### src/rtl/write_queue_pkg.sv
// Shared cache/write-path definitions: line geometry and dcache write-type codes.
package write_queue_pkg;

  localparam int unsigned LINE_WIDTH    = 128;
  localparam int unsigned OFFSET_WIDTH  = 4;
  localparam int unsigned LINE_WORD_NUM = LINE_WIDTH / 32;

  // Any code other than WR_LINE is a byte/half/word size code qualified by wstrb.
  typedef enum logic [2:0] {
    WR_BYTE = 3'b000,
    WR_HALF = 3'b001,
    WR_WORD = 3'b010,
    WR_LINE = 3'b100
  } wr_type_e;

endpackage

### src/rtl/write_queue.sv
// Small in-order write queue between the dcache and the AXI bridge data write port,
// with a line-granular read-after-write hazard check over all queued entries.
module write_queue #(
  parameter int unsigned DEPTH        = 4,
  parameter int unsigned LINE_WIDTH   = write_queue_pkg::LINE_WIDTH,
  parameter int unsigned OFFSET_WIDTH = write_queue_pkg::OFFSET_WIDTH
) (
  input  logic                  clk,
  input  logic                  reset,
  input  logic                  in_wr_req,
  input  logic [2:0]            in_wr_type,
  input  logic [31:0]           in_wr_addr,
  input  logic [3:0]            in_wr_wstrb,
  input  logic [LINE_WIDTH-1:0] in_wr_data,
  output logic                  in_wr_rdy,
  output logic                  out_wr_req,
  output logic [2:0]            out_wr_type,
  output logic [31:0]           out_wr_addr,
  output logic [3:0]            out_wr_wstrb,
  output logic [LINE_WIDTH-1:0] out_wr_data,
  input  logic                  out_wr_rdy,
  input  logic                  bridge_wr_idle,
  input  logic [31:0]           rd_chk_addr,
  output logic                  rd_hazard,
  output logic                  all_empty
);

  localparam int unsigned PTR_W = $clog2(DEPTH);
  localparam int unsigned CNT_W = PTR_W + 1;

  logic [PTR_W-1:0]      head;
  logic [PTR_W-1:0]      tail;
  logic [CNT_W-1:0]      count;
  logic [DEPTH-1:0]      valid;
  logic                  push;
  logic                  pop;
  logic [DEPTH-1:0]      hit;
  logic                  unused_offset;

  logic [2:0]            type_mem  [DEPTH];
  logic [31:0]           addr_mem  [DEPTH];
  logic [3:0]            wstrb_mem [DEPTH];
  logic [LINE_WIDTH-1:0] data_mem  [DEPTH];

  // Full blocks a push even when the head is leaving in the same cycle.
  assign in_wr_rdy  = (count != CNT_W'(DEPTH));
  assign out_wr_req = (count != '0);
  assign push       = in_wr_req && in_wr_rdy;
  assign pop        = out_wr_req && out_wr_rdy;
  assign all_empty  = (count == '0) && bridge_wr_idle;

  always_ff @(posedge clk or posedge reset) begin
    if (reset) begin
      head  <= '0;
      tail  <= '0;
      count <= '0;
      valid <= '0;
    end else begin
      if (push) begin
        valid[tail] <= 1'b1;
        tail        <= tail + PTR_W'(1);
      end
      if (pop) begin
        valid[head] <= 1'b0;
        head        <= head + PTR_W'(1);
      end
      if (push && !pop) begin
        count <= count + CNT_W'(1);
      end else if (pop && !push) begin
        count <= count - CNT_W'(1);
      end
    end
  end

  // Payload storage is deliberately left out of reset; valid bits alone qualify it.
  always_ff @(posedge clk) begin
    if (push) begin
      type_mem[tail]  <= in_wr_type;
      addr_mem[tail]  <= in_wr_addr;
      wstrb_mem[tail] <= in_wr_wstrb;
      data_mem[tail]  <= in_wr_data;
    end
  end

  assign out_wr_type  = type_mem[head];
  assign out_wr_addr  = addr_mem[head];
  assign out_wr_wstrb = wstrb_mem[head];
  assign out_wr_data  = data_mem[head];

  for (genvar i = 0; i < DEPTH; i++) begin : g_hazard
    assign hit[i] = valid[i] &&
                    (addr_mem[i][31:OFFSET_WIDTH] == rd_chk_addr[31:OFFSET_WIDTH]);
  end

  assign rd_hazard     = |hit;
  assign unused_offset = ^rd_chk_addr[OFFSET_WIDTH-1:0];

endmodule

### config.mk
export PLATFORM = asap7
export DESIGN_NAME = write_queue
export DESIGN_NICKNAME = d
export VERILOG_FILES = /design/src/rtl/write_queue_pkg.sv /design/src/rtl/write_queue.sv
export SDC_FILE = /design/constraint.sdc
export NUM_CORES = 1
export LEC_CHECK = 0
export BUFFER_PORTS_ARGS = -buffer_cell BUFx2_ASAP7_75t_R
export CORE_MARGIN = 1
export CORE_UTILIZATION = 50
export CORNER = BC
export CTS_BUF_LIST = BUFx16f_ASAP7_75t_R
export DETAILED_ROUTE_END_ITERATION = 10
export PLACE_DENSITY = 0.71
export SYNTH_ARGS = -nofsm -noshare
export SYNTH_HDL_FRONTEND = slang
export SYNTH_SLANG_ARGS = --single-unit
### constraint.sdc
# times in ps, capacitances in fF
create_clock -name clk -period 450 [get_ports clk]
set_input_delay 67.5 -clock clk [delete_from_list [all_inputs] [get_ports clk]]
set_output_delay 67.5 -clock clk [all_outputs]
set_load 5 [all_outputs]
-- Word level (Yosys, flattened, before mapping)
Memory sizes are Yosys's and may differ from the RTL's.
Index checks and enable logic that the tools add are counted.
- bits in registers: 11
- latch bits: 0
- bits in writable memories: 668
- bits in read-only memories: 0
- input port bits: 204
- output and inout bits: 171
- word-level logic and storage cells: 51
- memories: 4
- $add $sub $neg: 4
- $mul: 0
- div/mod/pow operators: 0
- order comparisons: 4
- equality and inequality tests: 5
- shift-type cells: 0
- mux-type cells: 10
- bitwise gates (word level): 3
- reductions and logical operators: 17
- memories (name ; depth ; bits a word ; read ports ; clocked after memory_dff ; write ports ; line ; text):
    data_mem ; 4 ; 128 ; 1 ; 0 ; 1 ; write_queue.sv:43 ; logic [LINE_WIDTH-1:0] data_mem [DEPTH];
    addr_mem ; 4 ; 32 ; 5 ; 0 ; 1 ; write_queue.sv:41 ; logic [31:0] addr_mem [DEPTH];
    wstrb_mem ; 4 ; 4 ; 1 ; 0 ; 1 ; write_queue.sv:42 ; logic [3:0] wstrb_mem [DEPTH];
    type_mem ; 4 ; 3 ; 1 ; 0 ; 1 ; write_queue.sv:40 ; logic [2:0] type_mem [DEPTH];
- operator list (cell ; count):
    equality test 28 bit ; 4
    logical AND 1 bit ; 11
    two-way mux 4 bit ; 2
    less-than comparator 2 x 3 -> 1 bit, second input constant ; 2
    two-way mux 3 bit ; 2
    adder 2 x 1 -> 2 bit, second input constant ; 2
    bitwise AND 4 bit ; 1
    demux 1 bit (select 2 bit) ; 2
    >= comparator 2 x 1 -> 1 bit, second input constant ; 2
    two-way mux 1 bit ; 4
    inverter 4 bit ; 1
    bitwise OR 4 bit ; 1
    OR reduction 4 bit ; 1
    adder 3 x 1 -> 3 bit, second input constant ; 1
    zero test 3 bit ; 1
    != test 3 bit, second input constant ; 1
    nonzero test 3 bit ; 1
    subtractor 3 x 1 -> 3 bit, second input constant ; 1
    zero test 1 bit ; 2
    nonzero test 2 bit ; 1

-- Longest topological paths before layout
Gate-level depths: netlist of run 1.
- depth in word-level cells: 8
- mapped depth: 10
- depth with buffers taken out: 6

-- Least setup slack after synthesis of run 1
Ideal clock, no wire load.
- path kind: input -> output
- start: input port rd_chk_addr[15]
- end: output port rd_hazard
- data arrival time: 236.4 ps
- data required time: 382.5 ps
- path slack: 146.1 ps
- cell stages on the path: 7
- path buffers: 1
- cells stage by stage: BUFx2 > XNOR2x2 > OR4x1 > OR4x1 > OR4x1 > OA33x2 > NAND2x1
- cells in the longest elaborated chain, start to end: 3
- elaborated cells between the ends (all ways): 9
- those cells by class: 4 x eq/ne; 5 x reduce/logical
- RTL lines (element ; line ; text):
    start, declared ; write_queue.sv:23 ; input logic [31:0] rd_chk_addr,
    equality test 28 bit ; write_queue.sv:92 ; (addr_mem[i][31:OFFSET_WIDTH] == rd_chk_addr[31:OFFSET_WIDTH]);
    logical AND 1 bit ; write_queue.sv:91 ; assign hit[i] = valid[i] &&
    OR reduction 4 bit * ; write_queue.sv:95 ; assign rd_hazard = |hit;
    end, declared ; write_queue.sv:24 ; output logic rd_hazard,
Every way passes the cells marked *; elsewhere a longest branch is shown, timed or not.

-- Worst setup path after layout of run 1
- start: register head[1]
- end: output port out_wr_addr[31]
- cells in the longest elaborated chain, start to end: 1
- RTL lines (element ; line ; text):
    start, declared ; write_queue.sv:31 ; logic [PTR_W-1:0] head;
    start signal, assigned ; write_queue.sv:65 ; head <= head + PTR_W'(1);
    memory read (4 x 32 bit) ; - ;
    end, declared ; write_queue.sv:18 ; output logic [31:0] out_wr_addr,
Every way passes these cells.

==> results.py, run 1 <==
metrics = {
    "clock_tree": {
        "cts_tree": "done",
        "clockRootBuffer": "BUFx16f",
        "cts_hold_buffers": 0,
        "postCtsSetupBuffers": 0,
        "cts_resized": 0,
        "clock_latency_ps": 64,
        "clockBufferDepth": 3,
        "cts_sinks": 679,
        "cts.reportedPaths.clkPinSlew_ps": 18,
        "cts_buffers": 37,
        "h-tree-depth": 2,
    },
    "pwr": {
        "p_switching_uw": 5510,
        "ir_worst_vdd_uv": 10300,
        "pwr-share-seq_pct": 37.6,
        "clkPwrFrac_pct": 11.4,
        "p_leak_uw": 0.290,
        "p_per_area_mw_per_mm2": 29000,
        "pwr-share-comb_pct": 51.0,
        "swShare_pct": 38.6,
        "internal_power_uw": 8750,
    },
    "placed_design": {
        "dp_hpwl_um": 6350,
        "gp_congestion": 0.609,
        "place_area_um2": 478,
        "io_buffers": 370,
    },
    "timing": {
        "finalCritPeriodShare_pct": 91.8,
        "finalHoldViolCount": 0,
        "setup_viol": 0,
        "fmax_mhz": 2420,
        "rsz0062_at_grt": "false",
        "fin_crit_ps": 413,
        "worst_pin_slew_ps": 290,
        "setup_tns_ps": 0,
        "slew_viol_final": 0,
        "clock_skew_ps": 8.85,
        "relSlewSlack_pct": 9.29,
    },
    "detailed_routing": {
        "via_count": 30653,
        "routed_via_density": 7.32,
        "drt_iter0_markers": 795,
        "drc": 0,
        "wl_um": 9560,
        "drt-pass1-iter-count": 6,
        "wl_per_cell_um": 2.28,
        "ant_nets": 0,
    },
    "floorplan": {
        "coreArea_um2": 905,
        "rows": 111,
        "ioPinCount": 375,
        "initial_core_util_pct": 50.5,
        "die-area_mm2": 0.00104,
        "fp.dieW_um": 32.2,
        "die_height_um": 32.2,
    },
    "grt": {
        "grt_max_degree": 91,
        "grt_overflow": 0,
        "track_usage_pct": 10.8,
        "grt_pass1_vias": 27413,
        "grt_pass1_wl_um": 14600,
    },
    "finish": {
        "nFillCells": 4812,
        "drive_gt1_share_pct": 23.3,
        "diodes": 0,
        "stdcell_area_um2": 492,
        "syn_to_final_growth_pct": 7.59,
        "nets": 4089,
    },
    "synthesis": {
        "yosysTopAreaCell": "DFFHQNx1",
        "syn-instance-count": 3674,
        "synth.cell_area_um2": 457,
        "syn_avg_cell_area_um2": 0.124,
        "synth_seq_cells": 679,
        "netlist.area_leader.share_pct": 42.6,
        "ys_seq_area_share_pct": 43.5,
        "synth.area.top_cells": "DFFHQNx1 (43%), AO21x1 (19%), NOR2x1 (13%)",
        "yosysWarnings": 1,
        "synth_cell_type_count": 33,
    },
    "outcome": {
        "status": "finished clean",
    },
    "job": {
        "maxCapViolCount": 0,
    },
    "worst_setup_path": {
        "end_kind": "output pin",
        "crit_arrival_ps": 346,
        "reg2reg_depth": 7,
        "r2r_slack_ps": 101,
        "crit_fanout": 55,
        "worst_setup_path_start_kind": "flip-flop",
        "worstSetupPathType": "flip-flop to output pin",
        "crit_required_ps": 383,
    },
    "min_path": {
        "min_path_type": "primary input to asynchronous set/reset pin",
    },
}
## stage by stage
step	hold WS (ps)	total power [uW]	utilization [%]	std cells	setup slack, ps
after floorplan	39.2	11500	-	3684	146
final	16.8	14300	54.3	4187	36.8
after global routing	13.3	14700	54.3	4187	30.6
after global placement	44.3	12700	52.8	4124	119
after CTS	8.90	14300	54.3	4187	55.4
after detailed placement	44.2	12700	52.8	4124	119
## kinds of logic (layout without fill, tap and decap cells)
logic type | Yosys count | in the layout | share of synthesized area [%]
AOI/OAI and AO/OA | 1234 | 1234 | 25.3
buffers and inverters | 635 | 860 | 8.48
xor gates and xnor gates | 62 | 62 | 2.18
DFF | 679 | 679 | 43.5
and+or+nand+nor | 1063 | 1063 | 20.5
other | 1 | 11 | 0.00957
## critical path, cell delays in order, from the launching register on
cell and delay (ps):
DFFASRHQNx1 55, INVx3 32, BUFx6f 46, OA211x2 48
AO21x1 19, BUFx2 22
## cell usage after synthesis (all sizes together)
cell / count
XNOR2: 61
AO222: 3
NAND2: 173
OA21: 2
AND2: 170
XOR2: 1
AOI22: 1
OR3: 5
AO22: 14
TIEHI: 1
DFFASRHQN: 11
OA33: 2
AND3: 6
OR4: 24
INV: 360
OAI22: 18
DFFHQN: 668
OA211: 167
AO221: 10
BUF: 275
AO32: 1
NOR2: 676
OR5: 5
NAND3: 1
AO21: 1016
AND4: 1
OR2: 2
## layout by cell type, fill, tap and decap left out, types with 10 or more instances in the layout
| master | synthesis | routed |
|---|---|---|
| OA211x2 | 167 | 167 |
| NAND2x1 | 173 | 173 |
| DFFHQNx1 | 668 | 668 |
| INVx1 | 360 | 362 |
| INVx2 | 0 | 18 |
| AO21x1 | 1016 | 1016 |
| OR4x1 | 24 | 24 |
| XNOR2x2 | 60 | 60 |
| DFFASRHQNx1 | 11 | 11 |
| AND2x2 | 169 | 169 |
| AO221x1 | 10 | 10 |
| NOR2x1 | 676 | 676 |
| AO22x1 | 14 | 14 |
| OAI22x1 | 18 | 18 |
| BUFx6f | 16 | 28 |
| BUFx3 | 93 | 39 |
| BUFx16f | 0 | 39 |
| BUFx2 | 160 | 370 |
| TIEHIx1 | 1 | 11 |
## worst paths after layout
kind / from / end
min: reset / valid[0]
max reg2reg: count[0] / data_mem[0][97]
max in group asynchronous: reset / valid[2]
min reg2reg: data_mem[0][61] / data_mem[0][61]
max: head[1] / out_wr_addr[31]
min in group clk: in_wr_addr[6] / addr_mem[2][6]
## power by group through the flow
stage	clock [uW]	sequential (uW)	combinational, uW
floorplan	0	5320	6220
detailed placement	0	5430	7260
finish	1620	5360	7280
CTS	1640	5360	7290
global placement	0	5430	7220
global route	1700	5420	7600
## state kept, by name, summed over array words and instances (netlist names)
register	cells
head	2
addr_mem	128
wstrb_mem	16
count	3
valid	4
tail	2
type_mem	12
data_mem	512
## area by class of cell
type	count	area (um^2)	share of cell area, %
Multi-Input combinational cell	2359	220	44.7
Sequential cell	679	199	40.5
Timing Repair Buffer	437	34.5	7.01
Inverter	360	15.8	3.21
Clock buffer	39	12.5	2.54
Tap cell	278	8.11	1.65
Clock inverter	24	1.52	0.308
Tie cell	11	0.481	0.0979
## metal layers
layer	vias to the layer above	part of all wire, %	wire length (um)	track usage (%)
M3	1616	45	4310	20.7
M4	310	9.8	938	2.65
M2	16358	40	3860	26.5
M1	12365	-	-	-
M7	-	0	0	0
M6	0	0	0	0
M5	4	4.7	454	3.21
Note: power is estimated with default switching activity, not from simulation.
==> run 2, diff against run 1 <==
Settings changed: PLACE_DENSITY 0.71 to default, PLACE_DENSITY_LB_ADDON from default to 0.1.
==> run 2 against run 1 <==
Effect of this change:
- sequential share of layout area about the same
- critical path depth down 1
- utilization about the same
- global-route usage up 0.15 points
- clock skew down 1.9 ps
==> results.py, run 2 (synthesis results as in run 1) <==
metrics = {
    "outcome": {
        "status": "finished clean",
    },
    "finish": {
        "mostFrequentLayoutCell": "AO21x1",
        "nFillCells": 5048,
        "diodes": 0,
        "syn_to_final_growth_pct": 7.68,
        "top_regs": "data_mem (512), addr_mem (128), wstrb_mem (16)",
        "layout_common_cells": "AO21x1 (1016), NOR2x1 (676), DFFHQNx1 (668)",
        "largest_register_ff_count": 512,
        "post-route-util_pct": 54.4,
        "regMostFlops": "data_mem",
        "drive_gt1_share_pct": 23.1,
        "nets": 4076,
    },
    "pwr": {
        "p_per_area_mw_per_mm2": 29100,
        "pwr-share-seq_pct": 37.4,
        "p_switching_uw": 5530,
        "ir_worst_vdd_uv": 7710,
        "clkPwrFrac_pct": 11.9,
        "swShare_pct": 38.7,
        "p_leak_uw": 0.290,
        "pwr-share-comb_pct": 50.7,
        "internal_power_uw": 8780,
    },
    "floorplan": {
        "die-area_mm2": 0.00104,
        "coreArea_um2": 905,
        "initial_core_util_pct": 50.5,
        "die_height_um": 32.2,
        "fp.dieW_um": 32.2,
        "ioPinCount": 375,
        "rows": 111,
    },
    "worst_setup_path": {
        "end_kind": "output pin",
        "crit_fanout": 119,
        "crit_arrival_ps": 323,
        "r2r_slack_ps": 149,
        "crit_start": "head[1]",
        "worst_setup_path_start_kind": "flip-flop",
        "r2r-end": "data_mem[3][119]",
        "crit_path_end": "out_wr_data[103]",
        "worstSetupPathType": "flip-flop to output pin",
        "crit_required_ps": 383,
        "rr_startpoint": "count[0]",
        "reg2reg_depth": 7,
    },
    "timing": {
        "finalHoldViolCount": 0,
        "worst_pin_slew_ps": 205,
        "timing.hold.ws_ps": 16.9,
        "slew_viol_final": 0,
        "fin_crit_ps": 390,
        "setup_viol": 0,
        "clock_skew_ps": 6.94,
        "setup_tns_ps": 0,
        "fmax_mhz": 2560,
        "relSlewSlack_pct": 35.8,
        "rsz0062_at_grt": "false",
        "finalCritPeriodShare_pct": 86.7,
    },
    "clock_tree": {
        "postCtsSetupBuffers": 0,
        "clockRootBuffer": "BUFx16f",
        "cts_tree": "done",
        "clock_latency_ps": 63,
        "cts_buffers": 38,
        "clockBufferDepth": 3,
        "h-tree-depth": 2,
        "cts.reportedPaths.clkPinSlew_ps": 16,
        "cts_sinks": 679,
        "cts_resized": 0,
        "cts_hold_buffers": 0,
    },
    "detailed_routing": {
        "via_count": 30302,
        "ant_nets": 0,
        "drt_iter0_markers": 691,
        "wl_per_cell_um": 2.34,
        "routed_via_density": 7.25,
        "wl_um": 9760,
        "drt-pass1-iter-count": 4,
        "drc": 0,
    },
    "placed_design": {
        "gp_congestion": 0.597,
        "dp_hpwl_um": 6380,
        "io_buffers": 370,
    },
    "grt": {
        "use_m2_pct": 27.2,
        "grt_busiest_layer": "M2",
        "grt_pass1_wl_um": 14700,
        "grt_max_degree": 120,
        "track_usage_pct": 11.0,
        "m4_usage_pct": 2.95,
        "grt_overflow": 0,
        "gr-usage-m3_pct": 20.6,
        "grt_pass1_vias": 27148,
    },
    "job": {
        "maxCapViolCount": 0,
    },
    "min_path": {
        "min_path_type": "primary input to flip-flop",
    },
}
[run 2: cell count changes in the layout (fill, tap and decap cells not counted), moves of 2 or more]
| cell | delta |
|---|---|
| INVx2 | -5 |
| INVx3 | +6 |
| BUFx6f | -2 |
| BUFx3 | -13 |
[run 2: worst min-delay path by stage]
stage | startpoint | slack (ps) | endpoint | depth (start not counted)
2_1_floorplan | valid[1] | 39 | valid[1] | 1
5_1_grt | in_wr_data[91] | 12 | data_mem[3][91] | 2
3_5_place_dp | data_mem[0][67] | 44 | data_mem[0][67] | 2
6_report | in_wr_data[36] | 17 | data_mem[3][36] | 2
3_3_place_gp | data_mem[0][54] | 44 | data_mem[0][54] | 2
4_1_cts | in_wr_data[27] | 7 | data_mem[2][27] | 2
[run 2: through the flow]
stage | setup WS (ps) | cell area [um^2] | std cells | power, uW
final | 60.0 | 492 | 4178 | 14300
after floorplan | 146 | 457 | 3684 | 11500
after detailed placement | 125 | 477 | 4110 | 12700
after global routing | 45.1 | 492 | 4178 | 14800
after global placement | 125 | 477 | 4110 | 12700
after CTS | 61.9 | 492 | 4178 | 14400
[run 2: layout make-up]
class / count / area [um^2] / share of cell area, %
tie: 11 / 0.481 / 0.0978
sequential: 679 / 199 / 40.4
tap: 278 / 8.11 / 1.65
timing repair buffer: 423 / 33.5 / 6.80
multi-input combinational: 2359 / 220 / 44.7
clock inverter: 28 / 2.58 / 0.525
clock buffer: 40 / 12.8 / 2.61
inverter: 360 / 15.8 / 3.21
[run 2: power groups by stage]
stage	registers [uW]	logic, uW	clock network [uW]
6_report	5350	7260	1710
5_1_grt	5410	7600	1790
4_1_cts	5360	7280	1720
3_5_place_dp	5430	7260	0
3_3_place_gp	5430	7230	0
2_1_floorplan	5320	6220	0
[run 2: metal layers]
| metal | vias to the layer above | routed length, um |
|---|---|---|
| M1 | 12343 | - |
| M2 | 16424 | 4190 |
| M3 | 1252 | 4320 |
| M4 | 283 | 805 |
| M5 | 0 | 438 |
| M6 | 0 | 0 |
| M7 | - | 0 |
[run 2: worst max-delay path, stage by stage (launching register included)]
cell,delay (ps)
DFFASRHQNx1,49
BUFx3,52
BUFx6f,53
AO21x1,41
BUFx2,22
==> run 3, diff against run 2 <==
Settings changed: CAP_MARGIN from default to 10, CELL_PAD_IN_SITES_DETAIL_PLACEMENT from default to 2, CELL_PAD_IN_SITES_GLOBAL_PLACEMENT from default to 2, CORE_UTILIZATION 50 to 42, RECOVER_POWER from default to 50.
==> run 3 against run 2 <==
Effect of this change:
- register-to-register slack worse by 98 ps
- clock power is essentially flat
- via count rose by 5.0%
- final cell count increased by 0.69%
- global-route usage up 0.49 points
- routed wire length grew 23%
- first-iteration DRC count up 0.43%
- total power up 1.2%
- sequential power barely moved
- non-clock buffer count rose by 3
==> results.py, run 3 (synthesis results as in run 1) <==
metrics = {
    "grt": {
        "gr-usage-m3_pct": 24.6,
        "track_usage_pct": 11.5,
        "m4_usage_pct": 3.02,
        "grt_busiest_layer": "M2",
        "grt_pass1_wl_um": 17900,
        "grt_pass1_vias": 32408,
        "grt_overflow": 0,
        "grt_max_degree": 96,
        "use_m2_pct": 24.9,
    },
    "detailed_routing": {
        "ant_nets": 0,
        "m2_length_um": 4690,
        "wl_per_cell_um": 2.85,
        "drt-pass1-iter-count": 4,
        "drt_iter0_markers": 694,
        "wl_m3_um": 5960,
        "wl_um": 12000,
        "via_count": 31818,
        "drc": 0,
        "routed_via_density": 7.56,
        "wl_m4_um": 787,
    },
    "floorplan": {
        "die-area_mm2": 0.00122,
        "initial_core_util_pct": 42.5,
        "ioPinCount": 375,
        "coreArea_mm2": 0.00108,
        "die_height_um": 35.0,
        "rows": 121,
        "fp.dieW_um": 35.0,
    },
    "placed_design": {
        "post-place-ws_ps": 120,
        "placedCellCount": 4138,
        "gp_congestion": 0.578,
        "place_area_um2": 477,
        "io_buffers": 370,
        "dp_hpwl_um": 8210,
    },
    "finish": {
        "drive_gt1_share_pct": 23.1,
        "regMostFlops": "data_mem",
        "nets": 4079,
        "mostFrequentLayoutCell": "AO21x1",
        "top_regs": "data_mem (512), addr_mem (128), wstrb_mem (16)",
        "instances_no_fill": 4207,
        "layout_common_cells": "AO21x1 (1016), NOR2x1 (676), DFFHQNx1 (668)",
        "diodes": 0,
        "largest_register_ff_count": 512,
        "stdcell_area_um2": 491,
        "nFillCells": 6881,
        "syn_to_final_growth_pct": 7.47,
    },
    "worst_setup_path": {
        "end_kind": "output pin",
        "worstSetupPathType": "flip-flop to output pin",
        "worst_setup_path_start_kind": "flip-flop",
        "crit_required_ps": 383,
        "crit_fanout": 51,
        "crit_arrival_ps": 348,
    },
    "clock_tree": {
        "cts_tree": "done",
        "cts_hold_buffers": 0,
        "clock_latency_ps": 66,
        "clockRootBuffer": "BUFx16f",
        "cts_resized": 0,
        "h-tree-depth": 2,
        "cts.reportedPaths.clkPinSlew_ps": 15,
        "clockBufferDepth": 3,
        "cts_sinks": 679,
        "cts_buffers": 38,
        "postCtsSetupBuffers": 0,
    },
    "pwr": {
        "ir_worst_vdd_uv": 8810,
        "p_leak_uw": 0.287,
        "clkPwrFrac_pct": 11.6,
        "pwr-share-comb_pct": 51.3,
        "swShare_pct": 39.4,
        "internal_power_uw": 8780,
        "p_switching_uw": 5700,
        "p_per_area_mw_per_mm2": 29500,
        "pwr-share-seq_pct": 37.2,
        "power.total_uw": 14500,
    },
    "timing": {
        "finalHoldViolCount": 0,
        "clock_skew_ps": 7.98,
        "relSlewSlack_pct": 5.64,
        "setup_tns_ps": 0,
        "worst_pin_slew_ps": 302,
        "finalCritPeriodShare_pct": 92.4,
        "rsz0062_at_grt": "false",
        "fin_crit_ps": 416,
        "slew_viol_final": 0,
        "fmax_mhz": 2400,
        "setup_viol": 0,
        "fin_ws_ps": 34.0,
    },
    "job": {
        "maxCapViolCount": 0,
    },
    "outcome": {
        "status": "finished clean",
    },
    "min_path": {
        "min_path_type": "primary input to flip-flop",
    },
}
## run 3: stage by stage
step	utilization, %	hold slack (ps)
after floorplan	-	39.2
final	45.6	16.2
after detailed placement	44.4	44.6
after CTS	45.8	7.30
after global routing	45.6	10.4
after global placement	44.4	44.3
## run 3: power groups by stage
stage | registers, uW | logic [uW] | clock network (uW)
finish | 5380 | 7430 | 1680
global route | 5450 | 7770 | 1760
CTS | 5400 | 7470 | 1700
detailed placement | 5470 | 7430 | 0
global placement | 5430 | 7300 | 0
floorplan | 5320 | 6220 | 0
## run 3: final cells by class
class | count | area [um^2] | share of cell area, %
inverters | 360 | 15.8 | 3.21
flip-flops and latches | 679 | 199 | 40.5
repair buffers | 426 | 32.5 | 6.62
clock inverters | 29 | 2.04 | 0.416
well taps | 303 | 8.84 | 1.80
multi-input cells | 2359 | 220 | 44.7
clock buffers | 40 | 12.8 | 2.61
tie cells | 11 | 0.481 | 0.0980
## run 3: path summary, 6_finish.rpt
check | from | end | slack, ps | cells after the start
setup / recovery | head[0] | out_wr_data[107] | 34 | 6
hold / removal | in_wr_data[27] | data_mem[2][27] | 16 | 2
setup reg to reg | count[0] | addr_mem[1][9] | 52 | 7
hold reg to reg | data_mem[0][112] | data_mem[0][112] | 45 | 2
max in group asynchronous | reset | valid[3] | 413 | 2
min in group asynchronous | reset | valid[1] | 20 | 2
## run 3: metal layers
metal | part of all wire [%] | vias to the layer above
M5 | 4.5 | 6
M7 | 0 | -
M4 | 6.6 | 302
M2 | 39 | 17970
M6 | 0 | 2
M3 | 50 | 1188
M1 | - | 12350
## run 3: worst max-delay path: stages (launching register included)
cell,delay (ps)
DFFASRHQNx1,72
BUFx2,63
BUFx6f,39
NAND2x1,22
OA211x2,22
AO21x1,14
BUFx2,21
